**config.mk**
```make
export PLATFORM = ihp-sg13g2
export DESIGN_NAME = quadrature_oscillator_mc
export DESIGN_NICKNAME = d
export VERILOG_FILES = /design/src/rtl/quadrature_oscillator_mc.sv
export SDC_FILE = /design/constraint.sdc
export NUM_CORES = 1
export LEC_CHECK = 0
export BUFFER_PORTS_ARGS = -buffer_cell sg13g2_buf_2
export CAP_MARGIN = 20
export CORE_MARGIN = 20
export CORE_UTILIZATION = 24
export CTS_BUF_LIST = sg13g2_buf_2 sg13g2_buf_4 sg13g2_buf_8
export CTS_CLUSTER_SIZE = 8
export DETAILED_ROUTE_END_ITERATION = 10
export GPL_TIMING_DRIVEN = 0
export HOLD_SLACK_MARGIN = 0.05
export PLACE_DENSITY_LB_ADDON = 0.1
export SYNTH_ARGS = -nofsm -noshare
export SYNTH_HDL_FRONTEND = slang
export SYNTH_SLANG_ARGS = --single-unit
```
**constraint.sdc**
```tcl
create_clock -name clk -period 7.77 [get_ports clk]
set_input_delay 0.777 -clock clk [delete_from_list [all_inputs] [get_ports clk]]
set_output_delay 0.777 -clock clk [all_outputs]
set_load 0.05 [all_outputs]
```
**src/rtl/quadrature_oscillator_mc.sv**
```systemverilog
// ---------------------------------------------------------------------------
// quadrature_oscillator_mc
//
// Multi-channel coupled-form quadrature oscillator. NCH channels share a
// single complex rotator that is time-multiplexed round-robin, one channel
// slot per clk while en is high. Each channel has its own run-time writable
// rotation coefficients, AGC power target and initial state.
//
// Optional feature macro: AGC_EN
//   defined   : amplitude control nudges each new sample towards the
//               channel's power target (adds the AGC_SHIFT parameter).
//   undefined : power writes are accepted but have no effect.
//
// Ports
//   clk        in   clock
//   rst_n      in   asynchronous active-low reset
//   en         in   1 = slot counter advances and channels update
//   cfg_we     in   config write strobe
//   cfg_ch     in   config / start / stop target channel
//   cfg_sel    in   0 re_coeff, 1 im_coeff, 2 power, 3 init_re, 4 init_im
//   cfg_data   in   write data (coefficients use the low COEFF_W bits)
//   ch_start   in   load cfg_ch accumulators from init and set RUN
//   ch_stop    in   set cfg_ch IDLE, accumulators held
//   out_re     out  real part of the most recently updated channel
//   out_im     out  imaginary part of the most recently updated channel
//   out_ch     out  channel index of out_re/out_im
//   out_valid  out  one-cycle strobe, out_* freshly updated
//   running    out  per-channel RUN flags
// ---------------------------------------------------------------------------
module quadrature_oscillator_mc #(
  parameter int WIDTH   = 8,
  parameter int COEFF_W = 8,
  parameter int NCH     = 4,
`ifdef AGC_EN
  parameter int AGC_SHIFT = 4,
`endif
  localparam int CW = (NCH > 1) ? $clog2(NCH) : 1
) (
  input  logic                    clk,
  input  logic                    rst_n,
  input  logic                    en,
  input  logic                    cfg_we,
  input  logic [CW-1:0]           cfg_ch,
  input  logic [2:0]              cfg_sel,
  input  logic [WIDTH-1:0]        cfg_data,
  input  logic                    ch_start,
  input  logic                    ch_stop,
  output logic signed [WIDTH-1:0] out_re,
  output logic signed [WIDTH-1:0] out_im,
  output logic [CW-1:0]           out_ch,
  output logic                    out_valid,
  output logic [NCH-1:0]          running
);

  typedef enum logic [2:0] {
    FIELD_RE_COEFF = 3'd0,
    FIELD_IM_COEFF = 3'd1,
    FIELD_POWER    = 3'd2,
    FIELD_INIT_RE  = 3'd3,
    FIELD_INIT_IM  = 3'd4
  } cfg_field_e;

  // Rotation products are kept at full precision: one extra bit covers the
  // sum of two products plus the rounding constant.
  localparam int PW = WIDTH + COEFF_W + 1;
  localparam logic signed [PW-1:0] RND     = PW'(2 ** (COEFF_W - 2));
  localparam logic signed [PW-1:0] SAT_MAX = PW'(2 ** (WIDTH - 1) - 1);
  localparam logic signed [PW-1:0] SAT_MIN = PW'(-(2 ** (WIDTH - 1)));
  localparam logic [CW:0]          NCH_LIM = (CW + 1)'(NCH);
  localparam logic [CW-1:0]        SLOT_LAST = CW'(NCH - 1);

  logic signed [WIDTH-1:0]   re_acc   [NCH];
  logic signed [WIDTH-1:0]   im_acc   [NCH];
  logic signed [WIDTH-1:0]   init_re  [NCH];
  logic signed [WIDTH-1:0]   init_im  [NCH];
  logic signed [COEFF_W-1:0] re_coeff [NCH];
  logic signed [COEFF_W-1:0] im_coeff [NCH];
`ifdef AGC_EN
  logic [WIDTH-1:0]          power    [NCH];
`endif
  logic [CW-1:0]             slot;

  logic                      cfg_ok;
  logic                      slot_hit;
  logic                      start_ok;
  logic                      stop_ok;
  logic                      do_update;

  logic signed [WIDTH-1:0]   cur_re;
  logic signed [WIDTH-1:0]   cur_im;
  logic signed [COEFF_W-1:0] cur_c;
  logic signed [COEFF_W-1:0] cur_d;
  logic signed [PW-1:0]      prod_re;
  logic signed [PW-1:0]      prod_im;
  logic signed [WIDTH-1:0]   rot_re;
  logic signed [WIDTH-1:0]   rot_im;
  logic signed [WIDTH-1:0]   next_re;
  logic signed [WIDTH-1:0]   next_im;

  function automatic logic signed [WIDTH-1:0] round_sat(input logic signed [PW-1:0] v);
    logic signed [PW-1:0] sh;
    sh = v >>> (COEFF_W - 1);
    if (sh > SAT_MAX)      round_sat = WIDTH'(SAT_MAX);
    else if (sh < SAT_MIN) round_sat = WIDTH'(SAT_MIN);
    else                   round_sat = WIDTH'(sh);
  endfunction

  // Out-of-range channel numbers make write/start/stop a no-op. Stop beats
  // start, and either strobe aimed at the channel owning the current slot
  // suppresses that slot's rotation.
  assign cfg_ok    = ({1'b0, cfg_ch} < NCH_LIM);
  assign slot_hit  = cfg_ok && (cfg_ch == slot);
  assign start_ok  = cfg_ok && ch_start && !ch_stop;
  assign stop_ok   = cfg_ok && ch_stop;
  assign do_update = en && running[slot] && !(slot_hit && (ch_start || ch_stop));

  always_comb begin
    cur_re  = re_acc[slot];
    cur_im  = im_acc[slot];
    cur_c   = re_coeff[slot];
    cur_d   = im_coeff[slot];
    prod_re = PW'(cur_re) * PW'(cur_c) - PW'(cur_im) * PW'(cur_d) + RND;
    prod_im = PW'(cur_im) * PW'(cur_c) + PW'(cur_re) * PW'(cur_d) + RND;
    rot_re  = round_sat(prod_re);
    rot_im  = round_sat(prod_im);
  end

`ifdef AGC_EN
  localparam int AW  = WIDTH + 2;
  localparam int SQW = 2 * WIDTH + 2;
  localparam logic signed [AW-1:0]  AGC_MAX = AW'(2 ** (WIDTH - 1) - 1);
  localparam logic signed [AW-1:0]  AGC_MIN = AW'(-(2 ** (WIDTH - 1)));
  // Squared magnitude at or above this value saturates the scaled power.
  localparam logic signed [SQW-1:0] P_LIM   = SQW'(1) <<< (2 * WIDTH - 1);

  logic signed [SQW-1:0] mag_sq;
  logic [WIDTH-1:0]      mag_p;

  function automatic logic signed [WIDTH-1:0] agc_adjust(input logic signed [WIDTH-1:0] v,
                                                         input logic up);
    logic signed [AW-1:0] x;
    logic signed [AW-1:0] r;
    x = AW'(v);
    r = up ? (x + (x >>> AGC_SHIFT)) : (x - (x >>> AGC_SHIFT));
    if (r > AGC_MAX)      agc_adjust = WIDTH'(AGC_MAX);
    else if (r < AGC_MIN) agc_adjust = WIDTH'(AGC_MIN);
    else                  agc_adjust = WIDTH'(r);
  endfunction

  // Power estimate uses the pre-rotation state; the correction is applied to
  // the freshly rotated sample.
  always_comb begin
    mag_sq  = SQW'(cur_re) * SQW'(cur_re) + SQW'(cur_im) * SQW'(cur_im);
    mag_p   = (mag_sq >= P_LIM) ? '1 : WIDTH'(mag_sq >>> (WIDTH - 1));
    next_re = rot_re;
    next_im = rot_im;
    if (mag_p < power[slot]) begin
      next_re = agc_adjust(rot_re, 1'b1);
      next_im = agc_adjust(rot_im, 1'b1);
    end else if (mag_p > power[slot]) begin
      next_re = agc_adjust(rot_re, 1'b0);
      next_im = agc_adjust(rot_im, 1'b0);
    end
  end
`else
  assign next_re = rot_re;
  assign next_im = rot_im;
`endif

  // Slot counter, channel state and output registers. A start on a channel
  // never coincides with that channel's rotation write because the rotation
  // is suppressed in that case.
  always_ff @(posedge clk or negedge rst_n) begin
    if (!rst_n) begin
      slot      <= '0;
      running   <= '0;
      out_re    <= '0;
      out_im    <= '0;
      out_ch    <= '0;
      out_valid <= 1'b0;
      for (int i = 0; i < NCH; i++) begin
        re_acc[i]   <= '0;
        im_acc[i]   <= '0;
        init_re[i]  <= '0;
        init_im[i]  <= '0;
        re_coeff[i] <= '0;
        im_coeff[i] <= '0;
`ifdef AGC_EN
        power[i]    <= '0;
`endif
      end
    end else begin
      if (en) begin
        slot <= (slot == SLOT_LAST) ? '0 : slot + CW'(1);
      end

      out_valid <= do_update;
      if (do_update) begin
        re_acc[slot] <= next_re;
        im_acc[slot] <= next_im;
        out_re       <= next_re;
        out_im       <= next_im;
        out_ch       <= slot;
      end

      if (cfg_we && cfg_ok) begin
        case (cfg_sel)
          FIELD_RE_COEFF: re_coeff[cfg_ch] <= cfg_data[COEFF_W-1:0];
          FIELD_IM_COEFF: im_coeff[cfg_ch] <= cfg_data[COEFF_W-1:0];
`ifdef AGC_EN
          FIELD_POWER:    power[cfg_ch]    <= cfg_data;
`endif
          FIELD_INIT_RE:  init_re[cfg_ch]  <= cfg_data;
          FIELD_INIT_IM:  init_im[cfg_ch]  <= cfg_data;
          default: ;
        endcase
      end

      if (start_ok) begin
        re_acc[cfg_ch]  <= init_re[cfg_ch];
        im_acc[cfg_ch]  <= init_im[cfg_ch];
        running[cfg_ch] <= 1'b1;
      end
      if (stop_ok) begin
        running[cfg_ch] <= 1'b0;
      end
    end
  end

endmodule

```
**ihp-sg13g2_excerpts/config.mk**
```make
# From ihp-sg13g2/config.mk (excerpt)
# The design's config.mk overrides what is set with ?=.
export DONT_USE_CELLS += \
sg13g2_lgcp_1 \
sg13g2_sighold \
sg13g2_slgcp_1 \
sg13g2_dfrbp_2
export IO_PLACER_V ?= Metal2
export IO_PLACER_H ?= Metal3
export MIN_ROUTING_LAYER    ?= Metal2
export MAX_ROUTING_LAYER    ?= Metal5
```
**ihp-sg13g2_excerpts/tech.lef**
```lef
# From ihp-sg13g2/lef/sg13g2_tech.lef (excerpt)
LAYER Metal1
  TYPE ROUTING ;
  DIRECTION HORIZONTAL ;
  PITCH 0.42 ;
  WIDTH 0.16 ;
END Metal1
LAYER Metal2
  TYPE ROUTING ;
  DIRECTION VERTICAL ;
  PITCH 0.48 ;
  WIDTH 0.20 ;
END Metal2
LAYER Metal3
  TYPE ROUTING ;
  DIRECTION HORIZONTAL ;
  PITCH 0.42 ;
  WIDTH 0.20 ;
END Metal3
LAYER Metal4
  TYPE ROUTING ;
  DIRECTION VERTICAL ;
  PITCH 0.48 ;
  WIDTH 0.20 ;
END Metal4
LAYER Metal5
  TYPE ROUTING ;
  DIRECTION HORIZONTAL ;
  PITCH 0.42 ;
  WIDTH 0.20 ;
END Metal5
# From ihp-sg13g2/lef/sg13g2_stdcell.lef (excerpt)
SITE CoreSite
  CLASS CORE ;
  SIZE 0.48 BY 3.78 ;
END CoreSite
```
**ihp-sg13g2_excerpts/setRC.tcl**
```tcl
# From ihp-sg13g2/setRC.tcl (excerpt)
# kohm/um and pF/um, for estimates until the routed wires are extracted.
set_layer_rc -layer Metal2 -resistance 2.53519E-03 -capacitance 1.69121E-04
set_layer_rc -layer Metal3 -resistance 1.54329E-03 -capacitance 1.82832E-04
set_layer_rc -layer Metal4 -resistance 6.31424E-04 -capacitance 1.66454E-04
set_layer_rc -layer Metal5 -resistance 6.84051E-04 -capacitance 8.57431E-05
set_wire_rc -signal -resistance 2.07259E-03 -capacitance 1.73072E-04
set_wire_rc -clock -resistance 2.48603E-03 -capacitance 1.44812E-04
```
**ihp-sg13g2_excerpts/cells.lib**
```liberty
/* An excerpt, not the whole library; the values are those that the flow read. Cells: for some kinds
   of gate, the type with the most instances after synthesis of the first run. Some cells of the
   worst setup path after synthesis of the first run are included. Delay tables are given for some
   arcs of that path, cut to the rows and columns near its slews and loads. Of an arc's conditions,
   only those that set its delay on the path are kept. Everything else is left out. */
/* ihp-sg13g2/lib/sg13g2_stdcell_typ_1p20V_25C.lib */
library (sg13g2_stdcell_typ_1p20V_25C) {
  delay_model : table_lookup;
  capacitive_load_unit (1,pf);
  leakage_power_unit : "1pW";
  time_unit : "1ns";
  voltage_unit : "1V";
  input_threshold_pct_fall : 50;
  input_threshold_pct_rise : 50;
  nom_temperature : 25;
  nom_voltage : 1.2;
  output_threshold_pct_fall : 50;
  output_threshold_pct_rise : 50;
  slew_lower_threshold_pct_fall : 20;
  slew_lower_threshold_pct_rise : 20;
  slew_upper_threshold_pct_fall : 80;
  slew_upper_threshold_pct_rise : 80;
  operating_conditions (sg13g2_stdcell_typ_1p20V_25C) {
    process : 1;
    temperature : 25;
    voltage : 1.2;
  }
  lu_table_template (TIMING_DELAY_7x7ds1) {
    variable_1 : input_net_transition;
    variable_2 : total_output_net_capacitance;
  }
  cell (sg13g2_a22oi_1) {
    area : 10.8486;
    pin (Y) {
      direction : "output";
      function : "!((A1*A2)+(B1*B2))";
      timing () {
        related_pin : "B1";
        timing_sense : negative_unate;
        timing_type : combinational;
        when : "(A1 * !A2)";
        cell_rise (TIMING_DELAY_7x7ds1) {
          index_1 ("0.0186, 0.0966");
          index_2 ("0.001, 0.0234, 0.039");
          values ( \
            "0.0570122, 0.189285, 0.279486", \
            "0.0875936, 0.225227, 0.315707" \
          );
        }
      }
    }
    pin (A1) {
      direction : "input";
      capacitance : 0.00310361;
      rise_capacitance : 0.00308057;
      fall_capacitance : 0.00312665;
    }
    pin (A2) {
      direction : "input";
      capacitance : 0.00309569;
      rise_capacitance : 0.00314706;
      fall_capacitance : 0.00304433;
    }
    pin (B1) {
      direction : "input";
      capacitance : 0.00303787;
      rise_capacitance : 0.00317505;
      fall_capacitance : 0.0029007;
    }
    pin (B2) {
      direction : "input";
      capacitance : 0.00301539;
      rise_capacitance : 0.00307879;
      fall_capacitance : 0.002952;
    }
  }
  cell (sg13g2_buf_8) {
    area : 23.5872;
    pin (X) {
      direction : "output";
      function : "A";
      timing () {
        related_pin : "A";
        timing_sense : positive_unate;
        timing_type : combinational;
        cell_rise (TIMING_DELAY_7x7ds1) {
          index_1 ("0.0966, 0.174, 0.3294");
          index_2 ("0.001, 0.1872, 0.312");
          values ( \
            "0.0936785, 0.167695, 0.211413", \
            "0.118276, 0.194256, 0.23788", \
            "0.153844, 0.234287, 0.277558" \
          );
        }
      }
    }
    pin (A) {
      direction : "input";
      capacitance : 0.00856578;
      rise_capacitance : 0.00870885;
      fall_capacitance : 0.00842272;
    }
  }
  cell (sg13g2_mux2_1) {
    area : 18.144;
    pin (X) {
      direction : "output";
      function : "(!S*A0)+(S*A1)";
      timing () {
        related_pin : "A1";
        timing_sense : positive_unate;
        timing_type : combinational;
        cell_fall (TIMING_DELAY_7x7ds1) {
          index_1 ("0.0186, 0.0966");
          index_2 ("0.001, 0.0234");
          values ( \
            "0.0969935, 0.171768", \
            "0.128675, 0.204437" \
          );
        }
      }
    }
    pin (A0) {
      direction : "input";
      capacitance : 0.00278055;
      rise_capacitance : 0.00282301;
      fall_capacitance : 0.00273808;
    }
    pin (A1) {
      direction : "input";
      capacitance : 0.00288461;
      rise_capacitance : 0.0029269;
      fall_capacitance : 0.00284232;
    }
    pin (S) {
      direction : "input";
      capacitance : 0.00505031;
      rise_capacitance : 0.00509659;
      fall_capacitance : 0.00500403;
    }
  }
  cell (sg13g2_nand2_1) {
    area : 7.2576;
    cell_leakage_power : 81.2456;
    pin (Y) {
      direction : "output";
      function : "!(A*B)";
    }
    pin (A) {
      direction : "input";
      capacitance : 0.00288593;
      rise_capacitance : 0.00292764;
      fall_capacitance : 0.00284422;
    }
    pin (B) {
      direction : "input";
      capacitance : 0.00297812;
      rise_capacitance : 0.00309603;
      fall_capacitance : 0.0028602;
    }
  }
  cell (sg13g2_nand2_2) {
    area : 10.8864;
    pin (Y) {
      direction : "output";
      function : "!(A*B)";
      timing () {
        related_pin : "B";
        timing_sense : negative_unate;
        timing_type : combinational;
        cell_fall (TIMING_DELAY_7x7ds1) {
          index_1 ("0.0186, 0.0966");
          index_2 ("0.001, 0.0468");
          values ( \
            "0.0335398, 0.133185", \
            "0.0573555, 0.170153" \
          );
        }
      }
    }
    pin (A) {
      direction : "input";
      capacitance : 0.00559162;
      rise_capacitance : 0.00568422;
      fall_capacitance : 0.00549903;
    }
    pin (B) {
      direction : "input";
      capacitance : 0.00571313;
      rise_capacitance : 0.00595231;
      fall_capacitance : 0.00547395;
    }
  }
  cell (sg13g2_o21ai_1) {
    area : 9.072;
    cell_leakage_power : 126.64;
    pin (Y) {
      direction : "output";
      function : "!((A1+A2)*B1)";
      timing () {
        related_pin : "A1";
        timing_sense : negative_unate;
        timing_type : combinational;
        cell_rise (TIMING_DELAY_7x7ds1) {
          index_1 ("0.0186, 0.0966");
          index_2 ("0.001, 0.0234, 0.039");
          values ( \
            "0.0668415, 0.223627, 0.330984", \
            "0.0953483, 0.256032, 0.363672" \
          );
        }
      }
    }
    pin (A1) {
      direction : "input";
      capacitance : 0.00337155;
      rise_capacitance : 0.00346418;
      fall_capacitance : 0.00327892;
    }
    pin (A2) {
      direction : "input";
      capacitance : 0.0033406;
      rise_capacitance : 0.00352754;
      fall_capacitance : 0.00315366;
    }
    pin (B1) {
      direction : "input";
      capacitance : 0.00320963;
      rise_capacitance : 0.00329962;
      fall_capacitance : 0.00311964;
    }
  }
  cell (sg13g2_xnor2_1) {
    area : 14.5152;
    cell_leakage_power : 194.767;
    pin (Y) {
      direction : "output";
      function : "!(A^B)";
    }
    pin (A) {
      direction : "input";
      capacitance : 0.00562179;
      rise_capacitance : 0.00565498;
      fall_capacitance : 0.0055886;
    }
    pin (B) {
      direction : "input";
      capacitance : 0.00508831;
      rise_capacitance : 0.00510961;
      fall_capacitance : 0.00506701;
    }
  }
}
```
The excerpt's cells in the synthesized netlist of the first run:

Cells by type
* nand2_1: number 503, area 3650.6 µm²
* xnor2_1: number 354, area 5138.4 µm²
* o21ai_1: number 354, area 3211.5 µm²
* mux2_1: number 128, area 2322.4 µm²
* a22oi_1: number 98, area 1063.2 µm²
* buf_8: number 48, area 1132.2 µm²
* nand2_2: number 12, area 130.6 µm²
* other types (32): number 2020, area 29324.3 µm²
* total: number 3517, area 45973.2 µm²

Worst setup path after synthesis of the first run, arc by arc:

Ideal clock, no wire load.

* kind: register -> register
* clock arrival at the launching flip-flop: 0.0000 ns

Arcs
* dfrbpq_1: pins CLK to Q, edges rise to rise, input transition 0.0000 ns, fanout 1, load 0.0173 pF, cell delay 0.1948 ns, output arrival 0.1948 ns
* buf_16: pins A to X, edges rise to rise, input transition 0.0798 ns, fanout 7, load 0.0913 pF, cell delay 0.1036 ns, output arrival 0.2985 ns
* buf_16: pins A to X, edges rise to rise, input transition 0.0388 ns, fanout 10, load 0.0983 pF, cell delay 0.0851 ns, output arrival 0.3836 ns
* mux4_1: pins S0 to X, edges rise to fall, input transition 0.0389 ns, fanout 2, load 0.0109 pF, cell delay 0.2409 ns, output arrival 0.6245 ns
* buf_8: pins A to X, edges fall to fall, input transition 0.0626 ns, fanout 10, load 0.0482 pF, cell delay 0.1008 ns, output arrival 0.7253 ns
* buf_16: pins A to X, edges fall to fall, input transition 0.0347 ns, fanout 10, load 0.0343 pF, cell delay 0.0767 ns, output arrival 0.8020 ns
* nand2_2: pins B to Y, edges fall to rise, input transition 0.0229 ns, fanout 1, load 0.0056 pF, cell delay 0.0327 ns, output arrival 0.8348 ns
* xnor2_1: pins A to Y, edges rise to rise, input transition 0.0256 ns, fanout 1, load 0.0051 pF, cell delay 0.0882 ns, output arrival 0.9230 ns
* xnor2_1: pins B to Y, edges rise to rise, input transition 0.0758 ns, fanout 3, load 0.0108 pF, cell delay 0.1285 ns, output arrival 1.0514 ns
* xnor2_1: pins A to Y, edges rise to rise, input transition 0.1240 ns, fanout 4, load 0.0130 pF, cell delay 0.1632 ns, output arrival 1.2146 ns
* xnor2_1: pins B to Y, edges rise to rise, input transition 0.1422 ns, fanout 2, load 0.0103 pF, cell delay 0.1486 ns, output arrival 1.3632 ns
* xnor2_1: pins B to Y, edges rise to rise, input transition 0.1302 ns, fanout 3, load 0.0120 pF, cell delay 0.1561 ns, output arrival 1.5192 ns
* (+8 left out)
* o21ai_1: pins A1 to Y, edges rise to fall, input transition 0.0348 ns, fanout 1, load 0.0029 pF, cell delay 0.0601 ns, output arrival 2.7664 ns
* a22oi_1: pins B1 to Y, edges fall to rise, input transition 0.0408 ns, fanout 1, load 0.0087 pF, cell delay 0.1118 ns, output arrival 2.8781 ns
* buf_8: pins A to X, edges rise to rise, input transition 0.1142 ns, fanout 7, load 0.0297 pF, cell delay 0.1108 ns, output arrival 2.9889 ns
* a21oi_2: pins A2 to Y, edges rise to fall, input transition 0.0325 ns, fanout 1, load 0.0033 pF, cell delay 0.0506 ns, output arrival 3.0395 ns
* o21ai_1: pins A1 to Y, edges fall to rise, input transition 0.0381 ns, fanout 1, load 0.0060 pF, cell delay 0.1089 ns, output arrival 3.1484 ns
* nand2_2: pins B to Y, edges rise to fall, input transition 0.0961 ns, fanout 2, load 0.0113 pF, cell delay 0.0825 ns, output arrival 3.2308 ns
* xor2_1: pins A to X, edges fall to fall, input transition 0.0527 ns, fanout 2, load 0.0054 pF, cell delay 0.1126 ns, output arrival 3.3434 ns
* or3_1: pins C to X, edges fall to fall, input transition 0.0664 ns, fanout 1, load 0.0084 pF, cell delay 0.1551 ns, output arrival 3.4985 ns
* buf_8: pins A to X, edges fall to fall, input transition 0.0507 ns, fanout 6, load 0.0295 pF, cell delay 0.0885 ns, output arrival 3.5870 ns
* a21o_2: pins A1 to X, edges fall to fall, input transition 0.0276 ns, fanout 1, load 0.0084 pF, cell delay 0.1321 ns, output arrival 3.7190 ns
* buf_8: pins A to X, edges fall to fall, input transition 0.0388 ns, fanout 5, load 0.0247 pF, cell delay 0.0810 ns, output arrival 3.8001 ns
* mux2_1: pins A1 to X, edges fall to fall, input transition 0.0255 ns, fanout 1, load 0.0014 pF, cell delay 0.1012 ns, output arrival 3.9013 ns

* arrival: 3.9013 ns
* required time: 7.6466 ns
* setup slack: 3.7453 ns

==> flow_metrics.tcl, run 1 <==
set metrics [dict create \
    ios 42 \
    ctsLongestPathBuffers 3 \
    crit_path_top_delay_cell "buf_1" \
    totalWireLength_um 157000 \
    relSlewSlack_pct 78.1 \
    tap_cells 0 \
    fmax_mhz 139 \
    dieWidth_um 478 \
    htree_num_levels 2 \
    required_ns 7.92 \
    coreArea_um2 190000 \
    slew_viol_final 0 \
    hold_viol_final 0 \
    grt_max_degree 9 \
    antenna_found_initial 1 \
    synth_comb_area_leader "simple AND/OR/NAND/NOR gates" \
    clk_pin_slew_ns 0.03 \
    tns_ns 0 \
    fin_crit_ns 7.21 \
    crit_fanout 8 \
    timing.final.crit_share_pct 92.8 \
    port_buffers 29 \
    ys_ff_latch 217 \
    synth_warnings 1 \
    die_y_um 478 \
    tightest_slew_ns 0.549 \
    grt_overflow 0 \
    cts_sinks 217 \
    root_buffer "buf_8" \
    synth_mux_area_share_pct 8.12 \
    numCtsBuffers 33 \
    clock_latency_ns 0.29 \
    area_growth_pct 5.78 \
    arrival_ns 7.35 \
    dp_cells 3763 \
    start_util_pct 24.2 \
    startpoint_type "register" \
    crit_top_cell "buf_1" \
    ant_nets 0 \
    fin_worst_skew_ns 0.0118 \
    synth_xor_xnor_area_share_pct 15.7 \
    synthMostInstantiatedCell "nand2_1" \
    place_congestion 0.497 \
    cts_resized 0 \
    criticalPathCategory "register to register" \
    cts_tree "built" \
    synth_cells 3517 \
    rsz0062_at_grt "false" \
    crit_path_end_kind "register" \
    first_global_vias 25400 \
    synth_compound_area_share_pct 18.5 \
    num_vias 25400 \
    drv_fanout 0 \
    synthFlopType "dfrbpq_1" \
    synth_nets 3536 \
    setup_violations 0 \
    drc_errors 0 \
    regArea_um2 10600 \
    drive_above_1_share_pct 8.16 \
    outcome "finished, final reports clean" \
    wire_per_inst_um 41.4 \
    avgViaCountPerCell 6.68 \
    synth_commonest_cells "503 x nand2_1, 354 x o21ai_1, 354 x xnor2_1, 257 x a21oi_1, 232 x nor2_1" \
    dr.pass1.iters 5 \
    rows 115 \
    cts-hold-fix-buffers 0 \
    cts_setup_buffers 0 \
    synth_top_cell_area_share_pct 23.1 \
    nFillCells 13500 \
    num-nets-final 3817 \
    worstHoldPathType "register to register" \
    slowest_delay_ns 0.39 \
    grtUsageTotal_pct 8.67 \
    dieArea_um2 228000 \
    hpwl_um 131000 \
    yosys.area_share.simple_pct 24.1 \
    ys_types 39 \
    hold_slack_ns 0.285 \
    synth_area_leader_cell "dfrbpq_1" \
    final_cells 3801 \
    avgSynthCellArea_um2 13.1 \
    ys_seq_area_share_pct 23.1 \
    maxCapViolCount 0 \
    grt_pass1_wl_um 218000 \
    multi_input_area_um2 30500 \
    synth_area_leaders "dfrbpq_1 23%, xnor2_1 11%, nand2_1 7.9%" \
    netlist_area_um2 46000 \
    drt_iter0_drc 1482 \
]
worst paths after layout:
kind                       depth (start not counted)  slack, ns           end        from
max reg2reg                                       38       0.56    im_acc[17]     slot[0]
min                                                2       0.29     re_acc[8]  init_re[8]
min reg2reg                                        2       0.29     re_acc[8]  init_re[8]
min in group asynchronous                          2       0.90  re_coeff[27]       rst_n
max                                               38       0.56    im_acc[17]     slot[0]
max in group asynchronous                          5       5.91   init_im[17]       rst_n
cell usage in the layout (no fill, tap or decap), drive strengths merged:
| cell type | Yosys | layout |
|---|---|---|
| and2 | 68 | 68 |
| xnor2 | 354 | 354 |
| and3 | 13 | 13 |
| inv | 109 | 111 |
| o21ai | 354 | 354 |
| mux4 | 37 | 37 |
| dfrbpq | 217 | 217 |
| antennanp | 0 | 3 |
| a21oi | 278 | 278 |
| nor3 | 77 | 77 |
| a221oi | 40 | 40 |
| nand4 | 60 | 60 |
| or3 | 16 | 16 |
| nor2b | 40 | 40 |
| and4 | 13 | 13 |
| or4 | 4 | 4 |
| nand2 | 515 | 515 |
| nor4 | 21 | 21 |
| nand3 | 80 | 80 |
| nand2b | 99 | 99 |
| or2 | 57 | 57 |
| nand3b | 14 | 14 |
| mux2 | 128 | 128 |
| nor2 | 239 | 239 |
| buf | 366 | 645 |
| a22oi | 98 | 98 |
| a21o | 78 | 78 |
| xor2 | 142 | 142 |
routing by layer:
metal   vias up  routed length, µm  track usage, %  part of all wire [%]
Metal1    12700                  -               -                     -
Metal2    12000              78000            20.0                    50
Metal3      629              72300            14.7                    46
Metal4       37               6380           0.483                   4.1
Metal5        -                732          0.0797                  0.47
registers in the layout, summed over array words and instances, names as in the netlist:
name	count
im_coeff	32
out_im	8
out_re	8
re_acc	32
re_coeff	32
running	4
im_acc	32
init_re	32
out_ch	2
slot	2
out_valid	1
init_im	32
critical path: cells and delay by family (launching register included):
| family | cells | cell delay [ns] |
|---|---|---|
| flops | 1 | 0.21 |
| buf+inv | 16 | 3.39 |
| simple gates | 7 | 0.85 |
| compound gates | 11 | 1.57 |
| xor+xnor | 3 | 0.73 |
| mux | 1 | 0.25 |
cell type report:
| cell class | count | share of cell area (%) |
|---|---|---|
| sequential | 217 | 21.9 |
| clock inverter | 2 | 0.0485 |
| timing repair buffer | 246 | 3.78 |
| clock buffer | 33 | 1.60 |
| antenna | 3 | 0.0336 |
| buffer | 366 | 8.73 |
| inverter | 109 | 1.22 |
| multi-input combinational | 2825 | 62.7 |
cell families after synthesis:
family | after synthesis
AO/OA/AOI/OAI | 848
XOR/XNOR | 496
flip-flops | 217
buffers and inverters | 475
multiplexers | 165
AND/OR/NAND/NOR | 1316
stage by stage:
step / utilization (%) / instance area, µm² / worst slack, ns
after floorplan: - / 46000 / 3.75
after global placement: 24.3 / 46200 / 2.12
after detailed placement: 25.2 / 47800 / 0.510
after CTS: 25.6 / 48600 / 0.475
after global routing: 25.6 / 48600 / 0.00696
final: 25.6 / 48600 / 0.563
Power of run 1 is not shown: default switching activity piles up to over one toggle a cycle in this logic, so the estimate is an artifact.
==> run 2, diff against run 1 <==
Settings changed: CORE_UTILIZATION 24 to 60.
==> run 2 against run 1 <==
Effect of this change:
- utilization rose by 39 points
- final area barely moved
- register-to-register slack improved by 0.10 ns
- first-iteration DRC count is 72% higher
- count of clock-buffer cells in the layout did not move
- final cell count is the same
- non-clock buffer count is 3 higher
- die area decreased by 56%
- critical endpoint is now re_acc[29]
==> flow_metrics.tcl, run 2 (synthesized netlist as in run 1, its figures left out) <==
set metrics [dict create \
    rows 72 \
    avgViaCountPerCell 7.18 \
    start_util_pct 61.1 \
    tns_ns 0 \
    num_vias 27300 \
    drc_errors 0 \
    reg2reg_depth 41 \
    crit_path_top_delay_cell "buf_1" \
    timing.final.crit_share_pct 91.4 \
    r2r_end "re_acc[29]" \
    drv_fanout 0 \
    busiest_layer "Metal2" \
    grt_max_degree 9 \
    coreArea_um2 75200 \
    grtUsagemetal3_pct 23.0 \
    ios 42 \
    slowest_delay_ns 0.38 \
    grtUsageTotal_pct 15.9 \
    crit_path_end_kind "register" \
    drt_iter0_drc 2554 \
    mostFrequentLayoutCells "503 x nand2_1, 386 x buf_1, 354 x o21ai_1, 354 x xnor2_1, 257 x a21oi_1" \
    hold_path_depth 2 \
    clk_pin_slew_ns 0.03 \
    wire_per_inst_um 33.3 \
    cts_sinks 217 \
    place_congestion 0.565 \
    slew_viol_final 0 \
    tightest_slew_ns 0.503 \
    grtUsagemetal2_pct 39.1 \
    grt_overflow 0 \
    fin_area_um2 48600 \
    relSlewSlack_pct 79.9 \
    maxCapViolCount 0 \
    antenna_found_initial 0 \
    worstReg2RegStart "slot[0]" \
    grt_pass1_wl_um 187000 \
    layout_commonest_cell "nand2_1" \
    hpwl_um 106000 \
    dieArea_um2 100000 \
    r2r_slack_ns 0.67 \
    tap_cells 0 \
    first_global_vias 25400 \
    criticalPathCategory "register to register" \
    numCtsBuffers 33 \
    totalWireLength_um 127000 \
    die_y_um 317 \
    fin_worst_skew_ns 0.0105 \
    dr.pass1.iters 5 \
    clock_latency_ns 0.28 \
    required_ns 7.92 \
    htree_num_levels 2 \
    fin_crit_ns 7.10 \
    crit_fanout 8 \
    outcome "finished, final reports clean" \
    gr-usage-metal4_pct 3.43 \
    num-nets-final 3820 \
    dpl_cell_area_um2 47800 \
    ctsLongestPathBuffers 3 \
    cts_tree "built" \
    ant_nets 0 \
    root_buffer "buf_8" \
    hold_viol_final 0 \
    area_growth_pct 5.79 \
    setup_violations 0 \
    arrival_ns 7.25 \
    drive_above_1_share_pct 8.18 \
    hold_path_end "im_acc[7]" \
    port_buffers 29 \
    dieWidth_um 317 \
    num_antenna_cells 0 \
    crit_top_cell "buf_1" \
    worstHoldPathType "register to register" \
    rsz0062_at_grt "false" \
    startpoint_type "register" \
    fmax_mhz 141 \
    holdCritStartpoint "init_im[7]" \
]
run 2: worst max-delay path by stage:
stage,from,to,slack [ns],depth (start not counted)
final,slot[0],re_acc[29],0.67,41
after global routing,slot[0],re_acc[21],0.07,41
after CTS,slot[0],re_acc[29],0.51,41
after floorplan,slot[1],out_im[5],3.75,31
after global placement,slot[1],im_acc[1],2.40,31
after detailed placement,slot[0],re_acc[29],0.57,41
run 2: metrics by stage:
| stage | util, % | hold WS, ns | cells | setup WS, ns |
|---|---|---|---|---|
| floorplan | - | 0.262 | 3517 | 3.75 |
| global placement | 61.5 | 0.269 | 3546 | 2.40 |
| global route | 64.6 | 0.297 | 3801 | 0.0676 |
| detailed placement | 63.6 | 0.277 | 3766 | 0.574 |
| finish | 64.6 | 0.285 | 3801 | 0.666 |
| CTS | 64.6 | 0.285 | 3801 | 0.514 |
run 2: area by class of cell:
| class | instances | area [µm²] |
|---|---|---|
| Inverter | 109 | 593 |
| Timing Repair Buffer | 249 | 1860 |
| Clock inverter | 2 | 23.6 |
| Multi-Input combinational cell | 2825 | 30500 |
| Clock buffer | 33 | 778 |
| Sequential cell | 217 | 10600 |
| Fill cell | 4032 | 26600 |
| Buffer | 366 | 4250 |
run 2: what timing repair did:
item | 4_1_cts | 5_1_grt
hold buffers | 0 | 0
setup buffers | 0 | 0
endpoints found under the setup margin | 0 | 5
resized for setup | 0 | 1
run 2: critical path: cells and delay by family (launching register included):
kind            cells  cell delay [ns]
mux                 1             0.15
simple gates        5             0.55
xor+xnor            3             0.69
compound gates     12             1.37
flops               1             0.21
buf+inv            20             3.95
run 2: per-layer routing:
metal	wire, µm	vias up
Metal5	691	-
Metal1	-	12600
Metal2	57600	12700
Metal4	17100	91
Metal3	51200	1851
Power of run 2 is left out for the same reason.
==> run 3, diff against run 2 <==
Settings changed: GPL_TIMING_DRIVEN 0 to 1.
==> run 3 against run 2 <==
Effect of this change:
- non-clock buffer count is 297 lower
- global-route usage decreased by 3.3 points
- critical endpoint is now im_acc[3]
- routed wire length shrank 20%
- largest cell class unchanged
- worst setup slack better by 1.1 ns
==> flow_metrics.tcl, run 3 (synthesized netlist as in run 1, its figures left out) <==
set metrics [dict create \
    tightest_slew_ns 0.846 \
    fmax_mhz 166 \
    grt_pass1_wl_um 156000 \
    antenna_found_initial 0 \
    fin_area_um2 44900 \
    first_global_vias 22900 \
    cts_setup_buffers 0 \
    outcome "finished, final reports clean" \
    ant_nets 0 \
    numCtsBuffers 33 \
    grtUsageTotal_pct 12.6 \
    drt_iter0_drc 1828 \
    startpoint_type "register" \
    crit_path_top_delay_cell "a22oi_1" \
    cts_sinks 217 \
    drv_fanout 0 \
    crit_top_cell "buf_1" \
    arrival_ns 6.14 \
    coreArea_um2 75200 \
    grt_max_degree 9 \
    tap_cells 0 \
    crit_path_end_kind "register" \
    start_util_pct 61.1 \
    slowest_delay_ns 0.40 \
    die_y_um 317 \
    avgViaCountPerCell 7.03 \
    port_buffers 41 \
    cts-hold-fix-buffers 0 \
    num_antenna_cells 0 \
    criticalPathCategory "register to register" \
    wire_per_inst_um 29.1 \
    dieArea_um2 100000 \
    worstHoldPathType "register to register" \
    cts_resized 0 \
    slew_viol_final 0 \
    hold_viol_final 0 \
    dr.pass1.iters 5 \
    clock_latency_ns 0.27 \
    r2r_slack_ns 1.76 \
    fin_ws_ns 1.76 \
    mostFrequentLayoutCells "503 x nand2_1, 354 x o21ai_1, 354 x xnor2_1, 277 x buf_1, 257 x a21oi_1" \
    num-nets-final 3523 \
    crit_family "compound AO/OA/AOI/OAI gates" \
    drive_above_1_share_pct 3.51 \
    fin_worst_skew_ns 0.0115 \
    timing.final.crit_share_pct 77.4 \
    crit_fanout 8 \
    fin_crit_ns 6.01 \
    maxCapViolCount 0 \
    drc_errors 0 \
    htree_num_levels 2 \
    preCtsSetupSlack_ns 1.83 \
    critPathBufInv 5 \
    place_congestion 0.531 \
    required_ns 7.90 \
    dieWidth_um 317 \
    ios 42 \
    cts_tree "built" \
    ctsLongestPathBuffers 3 \
    grt_overflow 0 \
    rsz0062_at_grt "false" \
    totalWireLength_um 102000 \
    rows 72 \
    nFillCells 4240 \
    layout_commonest_cell "nand2_1" \
    setup_violations 0 \
    area_growth_pct -2.31 \
    relSlewSlack_pct 66.2 \
    num_vias 24700 \
    root_buffer "buf_8" \
    hpwl_um 83600 \
    clk_pin_slew_ns 0.03 \
    dpl_cell_area_um2 44100 \
    tns_ns 0 \
]
==> run 3: metrics by stage <==
stage          hold WS [ns]  instances  util, %
2_1_floorplan         0.262       3517        -
3_3_place_gp          0.272       3469     58.6
3_5_place_dp          0.277       3469     58.6
4_1_cts               0.287       3504     59.7
5_1_grt               0.295       3504     59.7
6_report              0.284       3504     59.7
==> run 3: cell type report <==
| class | instances | area [µm²] | area share (%) |
|---|---|---|---|
| clock buffers | 33 | 778 | 1.73 |
| clock inverters | 2 | 23.6 | 0.0525 |
| inverters | 109 | 593 | 1.32 |
| multi-input cells | 2825 | 30500 | 67.9 |
| flip-flops and latches | 217 | 10600 | 23.7 |
| repair buffers | 318 | 2380 | 5.30 |
==> run 3: worst register-to-register path: cells and delay by family, from the launching register on <==
kind,cells,stage delay (ns)
simple gates,7,0.95
compound gates,12,2.51
mux,1,0.40
flops,1,0.37
buf+inv,5,1.17
xor+xnor,3,0.48
==> run 3: final timing paths <==
path                                     end        start  depth (start not counted)
max in group asynchronous       re_coeff[16]        rst_n                          8
min in group asynchronous         init_re[3]        rst_n                          2
worst max register to register     im_acc[3]      slot[0]                         28
worst max-delay path               im_acc[3]      slot[0]                         28
worst min-delay path              re_acc[23]  init_re[23]                          2
worst min register to register    re_acc[23]  init_re[23]                          2
==> run 3: metal layers <==
layer	share of wire (%)	vias up	routed length (µm)	global-route usage, %
Metal1	-	12100	-	-
Metal5	0.067	-	68	0
Metal3	42	1148	42600	18.7
Metal4	7.9	13	8080	0.836
Metal2	50	11400	51100	32.5
Power of run 3 is left out for the same reason.
